This run uses the ASAP7 PDK with modified .lib files. The gates' delay, capacitance and power values were changed, so the results differ from those of the original ASAP7. The other PDK files (.lef, .gds, wire RC) are unchanged.

--- src/rtl/valve_pulse_sched.sv ---
// Round-robin scheduler sharing one timed valve-drive output among NCH
// channels; pulses are whole milliseconds aligned to an internal tick.
module valve_pulse_sched #(
  parameter int NCH     = 4,
  parameter int CLK_DIV = 100000,
  parameter int DUR_W   = 16,
  parameter int GAP_MS  = 2
) (
  input  logic                   clk_100m,
  input  logic                   rst,
  input  logic [NCH-1:0]         req,
  input  logic [NCH*DUR_W-1:0]   dur_ms,
  input  logic                   abort,
  output logic [NCH-1:0]         grant,
  output logic                   valve_on,
  output logic [NCH-1:0]         done,
  output logic                   aborted,
  output logic                   busy,
  output logic                   ms_tick
);

  localparam int PW = (CLK_DIV > 2) ? $clog2(CLK_DIV) : 1;
  localparam int LW = (NCH > 2) ? $clog2(NCH) : 1;
  localparam int GW = 16;

  typedef enum logic [1:0] {
    S_IDLE,
    S_ALIGN,
    S_ACTIVE,
    S_GAP
  } state_t;

  state_t           state_q;
  logic [PW-1:0]    presc_q;
  logic [LW-1:0]    last_q;
  logic [DUR_W-1:0] rem_q;
  logic [GW-1:0]    gcnt_q;
  logic [NCH-1:0]   grant_q;
  logic             valve_q;
  logic [NCH-1:0]   done_q;
  logic             abrt_q;

  logic [LW-1:0]    pick;
  logic [NCH-1:0]   pick_oh;
  logic [DUR_W-1:0] pick_dur;
  logic             tick;

  // First requester at or after last_q+1, wrapping around.
  function automatic logic [LW-1:0] rr_pick(
    input logic [NCH-1:0] r,
    input logic [LW-1:0]  last
  );
    logic [LW-1:0] sel;
    logic          found;
    int            idx;
    sel   = '0;
    found = 1'b0;
    for (int k = 1; k <= NCH; k++) begin
      idx = (int'(last) + k) % NCH;
      if (!found && r[idx]) begin
        sel   = LW'(idx);
        found = 1'b1;
      end
    end
    return sel;
  endfunction

  always_comb begin
    pick     = rr_pick(req, last_q);
    pick_oh  = {{(NCH-1){1'b0}}, 1'b1} << pick;
    pick_dur = dur_ms[pick*DUR_W +: DUR_W];
  end

  assign tick    = (presc_q == PW'(CLK_DIV-1));
  assign ms_tick = tick;

  always_ff @(posedge clk_100m or posedge rst) begin
    if (rst) begin
      presc_q <= '0;
    end else if (tick) begin
      presc_q <= '0;
    end else begin
      presc_q <= presc_q + 1'b1;
    end
  end

  always_ff @(posedge clk_100m or posedge rst) begin
    if (rst) begin
      state_q <= S_IDLE;
      last_q  <= LW'(NCH-1);
      rem_q   <= '0;
      gcnt_q  <= '0;
      grant_q <= '0;
      valve_q <= 1'b0;
      done_q  <= '0;
      abrt_q  <= 1'b0;
    end else begin
      done_q <= '0;
      abrt_q <= 1'b0;
      unique case (state_q)
        S_IDLE: begin
          if (|req) begin
            grant_q <= pick_oh;
            last_q  <= pick;
            rem_q   <= pick_dur;
            state_q <= S_ALIGN;
          end
        end
        S_ALIGN: begin
          // Zero-length request completes without driving the valve.
          if (rem_q == '0) begin
            grant_q <= '0;
            done_q  <= grant_q;
            state_q <= S_IDLE;
          end else if (abort) begin
            grant_q <= '0;
            done_q  <= grant_q;
            abrt_q  <= 1'b1;
            gcnt_q  <= '0;
            state_q <= S_GAP;
          end else if (tick) begin
            valve_q <= 1'b1;
            state_q <= S_ACTIVE;
          end
        end
        S_ACTIVE: begin
          if (abort) begin
            valve_q <= 1'b0;
            grant_q <= '0;
            done_q  <= grant_q;
            abrt_q  <= 1'b1;
            gcnt_q  <= '0;
            state_q <= S_GAP;
          end else if (tick) begin
            if (rem_q == DUR_W'(1)) begin
              valve_q <= 1'b0;
              grant_q <= '0;
              done_q  <= grant_q;
              gcnt_q  <= '0;
              state_q <= S_GAP;
            end else begin
              rem_q <= rem_q - 1'b1;
            end
          end
        end
        S_GAP: begin
          if (GAP_MS == 0) begin
            state_q <= S_IDLE;
          end else if (tick) begin
            if (gcnt_q == GW'(GAP_MS-1)) begin
              state_q <= S_IDLE;
            end else begin
              gcnt_q <= gcnt_q + 1'b1;
            end
          end
        end
        default: state_q <= S_IDLE;
      endcase
    end
  end

  assign grant    = grant_q;
  assign valve_on = valve_q;
  assign done     = done_q;
  assign aborted  = abrt_q;
  assign busy     = (state_q != S_IDLE);

endmodule

--- config.mk ---
export PLATFORM = asap7
export DESIGN_NAME = valve_pulse_sched
export DESIGN_NICKNAME = d
export VERILOG_FILES = /design/src/rtl/valve_pulse_sched.sv
export SDC_FILE = /design/constraint.sdc
export NUM_CORES = 1
export LEC_CHECK = 0
export BUFFER_PORTS_ARGS = -buffer_cell BUFx2_ASAP7_75t_R
export CORE_AREA = 1 1 17.3 17.5
export CORNER = WC
export CTS_BUF_LIST = BUFx4_ASAP7_75t_R
export DETAILED_ROUTE_END_ITERATION = 6
export DIE_AREA = 0 0 18.3 18.5
export GPL_TIMING_DRIVEN = 0
export HOLD_SLACK_MARGIN = 6.0
export PLACE_DENSITY_LB_ADDON = 0.3
export RECOVER_POWER = 100
export SLEW_MARGIN = 40
export SYNTH_ARGS = -nofsm -noshare
export SYNTH_HDL_FRONTEND = slang
export SYNTH_SLANG_ARGS = --single-unit
export WC_NLDM_LIB_FILES = /design/modified/asap7sc7p5t_AO_RVT_SS_nldm_211120.lib /design/modified/asap7sc7p5t_INVBUF_RVT_SS_nldm_220122.lib /design/modified/asap7sc7p5t_OA_RVT_SS_nldm_211120.lib /design/modified/asap7sc7p5t_SIMPLE_RVT_SS_nldm_211120.lib /design/modified/asap7sc7p5t_SEQ_RVT_SS_nldm_220123.lib
--- constraint.sdc ---
# times in ps, capacitances in fF
create_clock -name clk_100m -period 871 [get_ports clk_100m]
set_input_delay 43.55 -clock clk_100m [delete_from_list [all_inputs] [get_ports clk_100m]]
set_output_delay 43.55 -clock clk_100m [all_outputs]
set_load 2 [all_outputs]
--- asap7_excerpts/config.mk ---
# From asap7/config.mk (excerpt)
# A value set with ?= is a default, which the design's own settings replace.
export DONT_USE_CELLS          = *x1p*_ASAP7* *xp*_ASAP7*
export DONT_USE_CELLS          += SDF* ICG*
export IO_PLACER_H             ?= M4
export IO_PLACER_V             ?= M5
export MIN_ROUTING_LAYER       ?= M2
export MIN_CLK_ROUTING_LAYER   ?= M4
export MAX_ROUTING_LAYER       ?= M7
--- asap7_excerpts/tech.lef ---
# From asap7/lef/asap7_tech_1x_201209.lef (excerpt)
LAYER M1
  TYPE ROUTING ;
  DIRECTION VERTICAL ;
  PITCH 0.036 ;
  WIDTH 0.018 ;
END M1
LAYER M2
  TYPE ROUTING ;
  DIRECTION HORIZONTAL ;
  WIDTH 0.018 ;
  PITCH 0.045 0.036 ;
END M2
LAYER M3
  TYPE ROUTING ;
  DIRECTION VERTICAL ;
  PITCH 0.036 ;
  WIDTH 0.018 ;
END M3
LAYER M4
  TYPE ROUTING ;
  DIRECTION HORIZONTAL ;
  PITCH 0.048 ;
  WIDTH 0.024 ;
END M4
LAYER M5
  TYPE ROUTING ;
  DIRECTION VERTICAL ;
  PITCH 0.048 ;
  WIDTH 0.024 ;
END M5
LAYER M6
  TYPE ROUTING ;
  DIRECTION HORIZONTAL ;
  PITCH 0.064 ;
  WIDTH 0.032 ;
END M6
LAYER M7
  TYPE ROUTING ;
  DIRECTION VERTICAL ;
  PITCH 0.064 ;
  WIDTH 0.032 ;
  TYPE ROUTING ;
  DIRECTION VERTICAL ;
END M7
# From asap7/lef/asap7sc7p5t_28_R_1x_220121a.lef (excerpt)
SITE asap7sc7p5t
  CLASS CORE ;
  SIZE 0.054 BY 0.270 ;
END asap7sc7p5t
--- asap7_excerpts/setRC.tcl ---
# From asap7/setRC.tcl (excerpt)
# Resistance in kohm and capacitance in fF, per um of wire. Final timing uses extracted values instead.
set_layer_rc -layer M2 -resistance 4.62311E-02 -capacitance 1.84542E-01
set_layer_rc -layer M3 -resistance 3.63251E-02 -capacitance 1.53955E-01
set_layer_rc -layer M4 -resistance 2.03083E-02 -capacitance 1.89434E-01
set_layer_rc -layer M5 -resistance 1.93005E-02 -capacitance 1.71593E-01
set_layer_rc -layer M6 -resistance 1.18619E-02 -capacitance 1.76146E-01
set_layer_rc -layer M7 -resistance 1.25311E-02 -capacitance 1.47030E-01
set_wire_rc -signal -resistance 3.23151E-02 -capacitance 1.73323E-01
set_wire_rc -clock -resistance 5.13971E-02 -capacitance 1.44549E-01
--- asap7_excerpts/modified/cells.lib ---
/* modified .lib (not the original values) */
/* An excerpt, not the whole library; the values are the modified ones that the flow read. Cells:
   for some kinds of gate, the type with the most instances after synthesis. Some cells of the worst
   setup path after synthesis are included. Some of that path's arcs have their delay table, with
   only the index points near the path's slews and loads. Of an arc's conditions, only those that
   set its delay on the path are kept. The other tables are samples, cut to their first index
   points. All files have the units and conditions of the first. Other cells, attributes and tables
   are omitted. */
/* /design/modified/asap7sc7p5t_AO_RVT_SS_nldm_211120.lib (modified) */
library (asap7sc7p5t_AO_RVT_SS_nldm_211120) {
  delay_model : table_lookup;
  capacitive_load_unit (1,ff);
  leakage_power_unit : "1pW";
  time_unit : "1ps";
  voltage_unit : "1V";
  nom_voltage : 0.63;
  lu_table_template (delay_template_7x7_x1) {
    variable_1 : input_net_transition;
    variable_2 : total_output_net_capacitance;
  }
  power_lut_template (power_template_7x7_x1) {
    variable_1 : input_transition_time;
    variable_2 : total_output_net_capacitance;
  }
  cell (AO21x1_ASAP7_75t_R) {
    area : 0.08748;
    leakage_power () {
      value : 1802.99;
    }
    pin (Y) {
      direction : output;
      function : "(A1 * A2) + (B)";
      max_capacitance : 46.08;
      timing () {
        related_pin : "A1";
        timing_sense : positive_unate;
        timing_type : combinational;
        cell_rise (delay_template_7x7_x1) {
          index_1 ("5, 10");
          index_2 ("0.72, 1.44, 2.88");
          values ( \
            "25.021, 30.3453, 40.1547", \
            "26.3014, 31.6289, 41.4369" \
          );
        }
      }
      internal_power () {
        related_pin : "B";
        when : "(!A1 * !A2)";
        rise_power (power_template_7x7_x1) {
          index_1 ("5, 10");
          index_2 ("0.72, 1.44");
          values ( \
            "0.0561458, 0.0579877", \
            "0.0545195, 0.0564326" \
          );
        }
      }
    }
    pin (A1) {
      direction : input;
      capacitance : 0.565957;
    }
    pin (A2) {
      direction : input;
      capacitance : 0.581077;
    }
    pin (B) {
      direction : input;
      capacitance : 0.582055;
    }
  }
}
/* /design/modified/asap7sc7p5t_INVBUF_RVT_SS_nldm_220122.lib (modified) */
library (asap7sc7p5t_INVBUF_RVT_SS_nldm_211120) {
  lu_table_template (delay_template_7x7_x1) {
    variable_1 : input_net_transition;
    variable_2 : total_output_net_capacitance;
  }
  cell (BUFx2_ASAP7_75t_R) {
    area : 0.0729;
    leakage_power () {
      value : 2338.52;
    }
    pin (Y) {
      direction : output;
      function : "A";
      max_capacitance : 92.16;
      timing () {
        related_pin : "A";
        timing_sense : positive_unate;
        timing_type : combinational;
        cell_rise (delay_template_7x7_x1) {
          index_1 ("5, 10");
          index_2 ("1.44, 2.88");
          values ( \
            "25.8715, 31.4871", \
            "27.8825, 33.5231" \
          );
        }
      }
    }
    pin (A) {
      direction : input;
      capacitance : 0.531825;
    }
  }
  cell (INVx1_ASAP7_75t_R) {
    area : 0.04374;
    leakage_power () {
      value : 876.876;
    }
    pin (Y) {
      direction : output;
      function : "!A";
      max_capacitance : 46.08;
      timing () {
        related_pin : "A";
        timing_sense : negative_unate;
        timing_type : combinational;
        cell_rise (delay_template_7x7_x1) {
          index_1 ("5, 10");
          index_2 ("0.72, 1.44");
          values ( \
            "13.8111, 20.3264", \
            "16.2706, 22.8309" \
          );
        }
      }
    }
    pin (A) {
      direction : input;
      capacitance : 0.729245;
    }
  }
}
/* /design/modified/asap7sc7p5t_OA_RVT_SS_nldm_211120.lib (modified) */
library (asap7sc7p5t_OA_RVT_SS_nldm_211120) {
  lu_table_template (delay_template_7x7_x1) {
    variable_1 : input_net_transition;
    variable_2 : total_output_net_capacitance;
  }
  power_lut_template (power_template_7x7_x1) {
    variable_1 : input_transition_time;
    variable_2 : total_output_net_capacitance;
  }
  cell (OA21x2_ASAP7_75t_R) {
    area : 0.10206;
    leakage_power () {
      value : 2695.33;
    }
    pin (Y) {
      direction : output;
      function : "(A1 * B) + (A2 * B)";
      max_capacitance : 92.16;
      timing () {
        related_pin : "A1";
        timing_sense : positive_unate;
        timing_type : combinational;
        cell_rise (delay_template_7x7_x1) {
          index_1 ("5, 10, 20");
          index_2 ("1.44, 2.88");
          values ( \
            "40.4644, 48.2393", \
            "42.5161, 50.3017", \
            "47.1421, 54.8907" \
          );
        }
      }
      internal_power () {
        related_pin : "B";
        when : "(!A1 * A2)";
        rise_power (power_template_7x7_x1) {
          index_1 ("5, 10");
          index_2 ("1.44, 2.88, 5.76");
          values ( \
            "0.136277, 0.142264, 0.147842", \
            "0.134371, 0.140146, 0.14582" \
          );
        }
      }
    }
    pin (A1) {
      direction : input;
      capacitance : 0.554045;
    }
    pin (A2) {
      direction : input;
      capacitance : 0.586358;
    }
    pin (B) {
      direction : input;
      capacitance : 0.574137;
    }
  }
}
/* /design/modified/asap7sc7p5t_SIMPLE_RVT_SS_nldm_211120.lib (modified) */
library (asap7sc7p5t_SIMPLE_RVT_SS_nldm_211120) {
  lu_table_template (delay_template_7x7_x1) {
    variable_1 : input_net_transition;
    variable_2 : total_output_net_capacitance;
  }
  cell (AND2x2_ASAP7_75t_R) {
    area : 0.08748;
    pin (Y) {
      direction : output;
      function : "(A * B)";
      max_capacitance : 92.16;
      timing () {
        related_pin : "B";
        timing_sense : positive_unate;
        timing_type : combinational;
        cell_rise (delay_template_7x7_x1) {
          index_1 ("10, 20, 40");
          index_2 ("1.44, 2.88, 5.76");
          values ( \
            "56.913, 67.8227, 86.9846", \
            "63.0958, 73.9755, 93.2045", \
            "75.1766, 86.012, 105.199" \
          );
        }
      }
    }
    pin (A) {
      direction : input;
      capacitance : 0.384847;
    }
    pin (B) {
      direction : input;
      capacitance : 0.421734;
    }
  }
  cell (AND3x1_ASAP7_75t_R) {
    area : 0.08748;
    leakage_power () {
      value : 2276.78;
    }
    pin (Y) {
      direction : output;
      function : "(A * B * C)";
      max_capacitance : 46.08;
    }
    pin (A) {
      direction : input;
      capacitance : 0.471854;
    }
    pin (B) {
      direction : input;
      capacitance : 0.439574;
    }
    pin (C) {
      direction : input;
      capacitance : 0.438895;
    }
  }
  cell (NAND2x1_ASAP7_75t_R) {
    area : 0.08748;
    leakage_power () {
      value : 1529.85;
    }
    pin (Y) {
      direction : output;
      function : "(!A) + (!B)";
      max_capacitance : 46.08;
      timing () {
        related_pin : "A";
        timing_sense : negative_unate;
        timing_type : combinational;
        cell_rise (delay_template_7x7_x1) {
          index_1 ("5, 10");
          index_2 ("0.72, 1.44, 2.88");
          values ( \
            "26.1164, 34.3976, 50.611", \
            "28.9851, 37.3374, 53.6181" \
          );
        }
      }
    }
    pin (A) {
      direction : input;
      capacitance : 0.869405;
    }
    pin (B) {
      direction : input;
      capacitance : 0.868977;
    }
  }
  cell (NOR2x1_ASAP7_75t_R) {
    area : 0.08748;
    leakage_power () {
      value : 1514.83;
    }
    pin (Y) {
      direction : output;
      function : "(!A * !B)";
      max_capacitance : 46.08;
      timing () {
        related_pin : "A";
        timing_sense : negative_unate;
        timing_type : combinational;
        cell_rise (delay_template_7x7_x1) {
          index_1 ("5, 10, 20");
          index_2 ("0.72, 1.44");
          values ( \
            "14.5025, 19.3386", \
            "16.1999, 21.0719", \
            "19.1383, 24.0467" \
          );
        }
      }
    }
    pin (A) {
      direction : input;
      capacitance : 1.15645;
    }
    pin (B) {
      direction : input;
      capacitance : 1.17545;
    }
  }
  cell (OR3x1_ASAP7_75t_R) {
    area : 0.08748;
    leakage_power () {
      value : 1466.12;
    }
    pin (Y) {
      direction : output;
      function : "(A) + (B) + (C)";
      max_capacitance : 46.08;
      timing () {
        related_pin : "C";
        timing_sense : positive_unate;
        timing_type : combinational;
        cell_fall (delay_template_7x7_x1) {
          index_1 ("40, 80");
          index_2 ("0.72, 1.44, 2.88, 5.76");
          values ( \
            "55.9569, 62.133, 72.2103, 89.5915", \
            "62.565, 68.9827, 79.3052, 96.8541" \
          );
        }
      }
    }
    pin (A) {
      direction : input;
      capacitance : 0.483278;
    }
    pin (B) {
      direction : input;
      capacitance : 0.449595;
    }
    pin (C) {
      direction : input;
      capacitance : 0.450053;
    }
  }
  cell (OR4x1_ASAP7_75t_R) {
    area : 0.10206;
    pin (Y) {
      direction : output;
      function : "(A) + (B) + (C) + (D)";
      max_capacitance : 46.08;
      timing () {
        related_pin : "D";
        timing_sense : positive_unate;
        timing_type : combinational;
        cell_fall (delay_template_7x7_x1) {
          index_1 ("40, 80, 160");
          index_2 ("1.44, 2.88, 5.76");
          values ( \
            "77.5232, 88.8208, 107.547", \
            "83.7534, 95.0923, 113.926", \
            "91.7889, 103.635, 123.044" \
          );
        }
      }
    }
    pin (A) {
      direction : input;
      capacitance : 0.487509;
    }
    pin (B) {
      direction : input;
      capacitance : 0.448694;
    }
    pin (C) {
      direction : input;
      capacitance : 0.445151;
    }
    pin (D) {
      direction : input;
      capacitance : 0.461952;
    }
  }
  cell (TIEHIx1_ASAP7_75t_R) {
    area : 0.04374;
    leakage_power () {
      value : 1.8282;
    }
    pin (H) {
      direction : output;
      function : "1";
    }
  }
  cell (XOR2x2_ASAP7_75t_R) {
    area : 0.16038;
    leakage_power () {
      value : 4772.72;
    }
    pin (Y) {
      direction : output;
      function : "(A * !B) + (!A * B)";
      max_capacitance : 92.16;
      timing () {
        related_pin : "B";
        timing_sense : negative_unate;
        timing_type : combinational;
        when : "A";
        cell_rise (delay_template_7x7_x1) {
          index_1 ("40, 80, 160");
          index_2 ("1.44, 2.88, 5.76");
          values ( \
            "92.8966, 102.145, 118.136", \
            "108.249, 117.474, 133.493", \
            "129.962, 139.292, 155.282" \
          );
        }
      }
    }
    pin (A) {
      direction : input;
      capacitance : 0.771002;
    }
    pin (B) {
      direction : input;
      capacitance : 0.820052;
    }
  }
}
/* /design/modified/asap7sc7p5t_SEQ_RVT_SS_nldm_220123.lib (modified) */
library (asap7sc7p5t_SEQ_RVT_SS_nldm_220123) {
  lu_table_template (delay_template_7x7) {
    variable_1 : input_net_transition;
    variable_2 : total_output_net_capacitance;
  }
  power_lut_template (passive_power_template_7x1) {
    variable_1 : input_transition_time;
  }
  cell (DFFASRHQNx1_ASAP7_75t_R) {
    area : 0.37908;
    leakage_power () {
      value : 5686.23;
    }
    pin (QN) {
      direction : output;
      function : "IQN";
      max_capacitance : 46.08;
      timing () {
        related_pin : "CLK";
        timing_sense : non_unate;
        timing_type : rising_edge;
        cell_fall (delay_template_7x7) {
          index_1 ("5, 10");
          index_2 ("1.44, 2.88, 5.76, 11.52");
          values ( \
            "134.548, 155.841, 186.666, 235.665", \
            "137.327, 158.625, 189.429, 238.482" \
          );
        }
      }
    }
    pin (CLK) {
      direction : input;
      capacitance : 0.438322;
      internal_power () {
        when : "(!D * !RESETN * !SETN * !QN)";
        rise_power (passive_power_template_7x1) {
          index_1 ("5, 10");
          values ( \
            "0.157078, 0.155915" \
          );
        }
      }
    }
    pin (D) {
      direction : input;
      capacitance : 0.533089;
    }
    pin (RESETN) {
      direction : input;
      capacitance : 0.711065;
    }
    pin (SETN) {
      direction : input;
      capacitance : 1.03667;
    }
    ff (IQN,IQNN) {
      clear : "!SETN";
      clocked_on : "CLK";
      next_state : "!D";
      preset : "!RESETN";
    }
  }
}
Results with the modified .lib:
---- Cells and area after synthesis, for the excerpt's cell types ----
cells by type
  library cell                   number  total area (µm²)
  INVx1                          64      2.799
  DFFASRHQNx1                    63      23.882
  AO21x1                         45      3.937
  OA21x2                         38      3.878
  OR3x1                          33      2.887
  AND3x1                         27      2.362
  BUFx2                          26      1.895
  AND2x2                         25      2.187
  NAND2x1                        25      2.187
  NOR2x1                         20      1.750
  OR4x1                          16      1.633
  XOR2x2                         5       0.802
  TIEHIx1                        1       0.044
  types not in the excerpt (21)  117     14.595
  total                          505     64.837

---- Cell delays on the worst setup path before layout ----
Ideal clock, no wire load.
start of the path
  kind .................................... reg-to-reg
  launch clock arrival .................... 0.0 ps
arcs
  library cell  timing arc  edge in and out  slew at the input (ps)  load capacitance (fF)  arc delay (ps)
  DFFASRHQNx1   CLK to QN   rise to fall     0.0                     3.30                   157.6
  OR5x1         A to Y      fall to fall     96.1                    3.24                   110.0
  OR4x1         D to Y      fall to fall     59.8                    2.99                   92.6
  OR4x1         D to Y      fall to fall     51.6                    2.53                   87.9
  OR3x1         C to Y      fall to fall     47.2                    2.58                   71.4
  OR3x1         C to Y      fall to fall     43.3                    2.58                   70.7
  XOR2x2        B to Y      fall to rise     43.5                    0.42                   87.7
  AND2x2        B to Y      rise to rise     23.2                    0.53                   58.2
at the end point
  arrival time ............................ 736.1 ps
  required time ........................... 814.6 ps
  path slack .............................. 78.5 ps

Results with the modified .lib:
==> impl_metrics.prom <==
# TYPE chip_impl_metric gauge
chip_impl_info{name="synthMostInstantiatedCell",value="INVx1_ASAP7_75t_R"} 1
chip_impl_metric{name="cts_htree_levels",unit=""} 3
chip_impl_metric{name="antenna_cells",unit=""} 0
chip_impl_metric{name="dp_cells",unit=""} 773
chip_impl_metric{name="yosysSeqAreaShare",unit=""} 0.368
chip_impl_metric{name="cp.required",unit="ps"} 932
chip_impl_metric{name="layout.nets",unit=""} 753
chip_impl_metric{name="synthesis.area",unit="um2"} 64.8
chip_impl_metric{name="routed_wire_length_per_instance",unit="um"} 2.00
chip_impl_metric{name="wl",unit="um"} 1610
chip_impl_info{name="yosys.area.top_type",value="DFFASRHQNx1_ASAP7_75t_R"} 1
chip_impl_metric{name="critical_path.max_fanout",unit=""} 10
chip_impl_metric{name="placeableCoreArea",unit="um2"} 263
chip_impl_metric{name="die-width",unit="um"} 18.3
chip_impl_metric{name="power_density",unit="nW/um2"} 3850
chip_impl_metric{name="cap_violations",unit=""} 0
chip_impl_info{name="clockRootBuffer",value="BUFx4_ASAP7_75t_R"} 1
chip_impl_metric{name="avgSynthCellArea",unit="um2"} 0.128
chip_impl_metric{name="grt_start_max_net_pins",unit=""} 18
chip_impl_metric{name="synth-seq-cells",unit=""} 63
chip_impl_metric{name="ir_drop",unit="mV"} 0.973
chip_impl_metric{name="finClkSkew",unit="ps"} 6.59
chip_impl_metric{name="clk_path_buf_depth",unit=""} 2
chip_impl_metric{name="layout-drive-gt1-share",unit=""} 0.368
chip_impl_info{name="class_of_the_tightest_hold_or_removal_check",value="primary input to register"} 1
chip_impl_metric{name="place.gp.congestion",unit=""} 0.556
chip_impl_metric{name="timing_worst_slew_pin_value",unit="ps"} 178
chip_impl_metric{name="finalSetupViolCount",unit=""} 0
chip_impl_metric{name="grt_pass1_vias",unit=""} 4830
chip_impl_metric{name="dp_hpwl",unit="um"} 1250
chip_impl_metric{name="worst_skew_pair.late_latency",unit="ps"} 101
chip_impl_info{name="rsz0062_at_grt",value="no"} 1
chip_impl_metric{name="rows",unit=""} 60
chip_impl_metric{name="detailedRoute.firstIterationViolations",unit=""} 147
chip_impl_metric{name="grt_overflow_total",unit=""} 0
chip_impl_metric{name="grt_first_pass_wirelength",unit="um"} 2500
chip_impl_metric{name="worst_setup_hold_path_clk_slew",unit="ps"} 35
chip_impl_metric{name="ioPinCount",unit=""} 83
chip_impl_metric{name="grt_use_total",unit=""} 0.0578
chip_impl_info{name="critPathSlowestCell",value="DFFASRHQNx1_ASAP7_75t_R"} 1
chip_impl_metric{name="design.die.area",unit="um2"} 339
chip_impl_metric{name="placed_cell_area",unit="um2"} 77.9
chip_impl_info{name="tritoncts_clock_tree",value="done"} 1
chip_impl_info{name="setup.worst_path.class",value="register to register"} 1
chip_impl_metric{name="finalSetupTns",unit="ps"} 0
chip_impl_metric{name="port-buffer-count",unit=""} 82
chip_impl_metric{name="drt_pass1_iterations",unit=""} 4
chip_impl_metric{name="final_cell_area",unit="um2"} 80.4
chip_impl_metric{name="async_sr_flop_fraction",unit=""} 1.00
chip_impl_metric{name="timing.fmax",unit="GHz"} 1.19
chip_impl_info{name="synthFlopType",value="DFFASRHQNx1_ASAP7_75t_R"} 1
chip_impl_metric{name="synthCells",unit=""} 505
chip_impl_metric{name="final-hold-violation-count",unit=""} 0
chip_impl_metric{name="finish.cell_count_without_fillers",unit=""} 807
chip_impl_metric{name="period_minus_slack",unit="ps"} 837
chip_impl_metric{name="layout_worst_path_cycle_share",unit=""} 0.961
chip_impl_metric{name="floorplan.die.height",unit="um"} 18.5
chip_impl_info{name="post_synth_most_frequent_cells",value="INVx1_ASAP7_75t_R, DFFASRHQNx1_ASAP7_75t_R, AO21x1_ASAP7_75t_R"} 1
chip_impl_metric{name="grt_util_m3",unit=""} 0.107
chip_impl_info{name="most_used_routing_layer",value="M2"} 1
chip_impl_metric{name="max_slew_margin",unit=""} 0.444
chip_impl_metric{name="detail_route.vias_per_cell",unit=""} 6.66
chip_impl_metric{name="grt_use_m2",unit=""} 0.134
chip_impl_metric{name="effective_utilization_at_floorplan",unit=""} 0.246
chip_impl_metric{name="finalMaxSlewViolations",unit=""} 0
chip_impl_metric{name="synth_largest_type_area_fraction",unit=""} 0.368
chip_impl_metric{name="drt.antenna.violating_nets",unit=""} 0
chip_impl_metric{name="synth-warning-count",unit=""} 1
chip_impl_metric{name="drc_errors",unit=""} 0
chip_impl_metric{name="worst-endpoint-arrival",unit="ps"} 899
chip_impl_metric{name="cts.sink_count",unit=""} 63
chip_impl_info{name="synth_area_leaders",value="DFFASRHQNx1_ASAP7_75t_R, AO21x1_ASAP7_75t_R, OA21x2_ASAP7_75t_R"} 1
chip_impl_info{name="outcome",value="completed"} 1
chip_impl_metric{name="ys_types",unit=""} 34
chip_impl_info{name="timing.critical_path.from_type",value="register"} 1
chip_impl_metric{name="cpPeakStageDelay",unit="ps"} 166
chip_impl_info{name="critical_path.endpoint_type",value="register"} 1
chip_impl_metric{name="vias",unit=""} 5378
chip_impl_metric{name="cts_buffers",unit=""} 9
chip_impl_metric{name="layout_overhead_on_the_synthesized_area",unit="%"} 24.0
chip_impl_info{name="crit_path_cell_trace",value="AND5x2, AND5x1, OR3x1, AOI22x1, BUFx3, OAI21x1, BUFx2, AO221x1"} 1
chip_impl_metric{name="globalRoutem4Util",unit=""} 0.0270
chip_impl_metric{name="total_leakage_power",unit="nW"} 1010
-- flip-flops by register name (all words and copies together) (netlist names), 2 cells and up --
name and flops:
done 4, gcnt_q 16, grant 4, rem_q 16, state_q 2, last_q 2
presc_q 17
-- routing by layer --
layer  share of wire  routed length [um]
M2              0.42                 672
M3              0.46                 743
M4              0.10                 163
M5             0.021                  34
M6                 0                   0
M7                 0                   0
-- final timing paths --
path,end,depth (start not counted),start,slack [ps]
max,gcnt_q[2]$_DFFE_PP0P_,8,rem_q[2]$_DFFE_PP0P_,34
min,rem_q[7]$_DFFE_PP0P_,4,dur_ms[7],10
max reg2reg,gcnt_q[2]$_DFFE_PP0P_,8,rem_q[2]$_DFFE_PP0P_,34
min reg2reg,rem_q[14]$_DFFE_PP0P_,1,rem_q[14]$_DFFE_PP0P_,130
max in group asynchronous,last_q[0]$_DFFE_PP1P_,6,rst,616
min in group asynchronous,presc_q[1]$_DFF_PP0_,5,rst,30
-- report_power, final --
part	internal (mW)	switching [mW]
logic	0.0838	0.109
registers	0.0532	0.0157
clock network	0.0210	0.0254
total	0.158	0.150
-- area by class of cell --
type / instances / area (um2)
fill: 1318 / 183
multi-input combinational: 349 / 36.4
sequential: 63 / 23.9
timing repair buffer: 104 / 7.60
tap: 120 / 3.50
inverter: 65 / 2.84
tie: 63 / 2.76
buffer: 27 / 1.98
clock buffer: 12 / 1.22
clock inverter: 4 / 0.262
-- critical path, delay by kind of cell, from the launching register on --
| kind | cells | cell delay [ps] |
|---|---|---|
| AOI/OAI and AO/OA | 3 | 128 |
| buffers and inverters | 2 | 136 |
| and+or+nand+nor | 3 | 364 |
| DFF | 1 | 166 |
-- repair_timing --
action,CTS,global route
pin swaps,0,0
endpoints found under the setup margin,12,12
hold endpoints to repair,40,0
setup buffers,0,4
hold buffers,12,0
resized for setup,3,0
-- stage by stage --
stage               utilization  hold WS [ps]  total power, mW  worst slack, ps
floorplan                     -          45.6            0.222             78.5
global placement          0.293           103            0.258            -23.5
detailed placement        0.296          48.1            0.259            -16.1
CTS                       0.306          6.19            0.309             15.0
global route              0.305          8.47            0.326             2.98
finish                    0.305          10.5            0.309             33.7
-- cell families after synthesis --
kind of cell,count (synthesis),share of synthesized area
buf+inv,92,0.0747
compound gates,162,0.282
other cells,1,0.000675
simple gates,179,0.254
flops,63,0.368
xor+xnor,8,0.0198
-- cell usage in the layout, fill, tap and decap left out, types with 11 or more instances in the layout --
cell and instances:
AND4x1_ASAP7_75t_R 12, BUFx2_ASAP7_75t_R 129, NOR2x1_ASAP7_75t_R 20, AO32x1_ASAP7_75t_R 14, TIEHIx1_ASAP7_75t_R 63, NAND2x1_ASAP7_75t_R 25
OA211x2_ASAP7_75t_R 21, BUFx4_ASAP7_75t_R 12, DFFASRHQNx1_ASAP7_75t_R 63, OR4x1_ASAP7_75t_R 16, AND2x2_ASAP7_75t_R 25, OAI21x1_ASAP7_75t_R 15
INVx1_ASAP7_75t_R 65, OA21x2_ASAP7_75t_R 38, AOI211x1_ASAP7_75t_R 11, OR3x1_ASAP7_75t_R 33, AND3x1_ASAP7_75t_R 26, AO21x1_ASAP7_75t_R 45
Power figures use the tool's default switching activity.
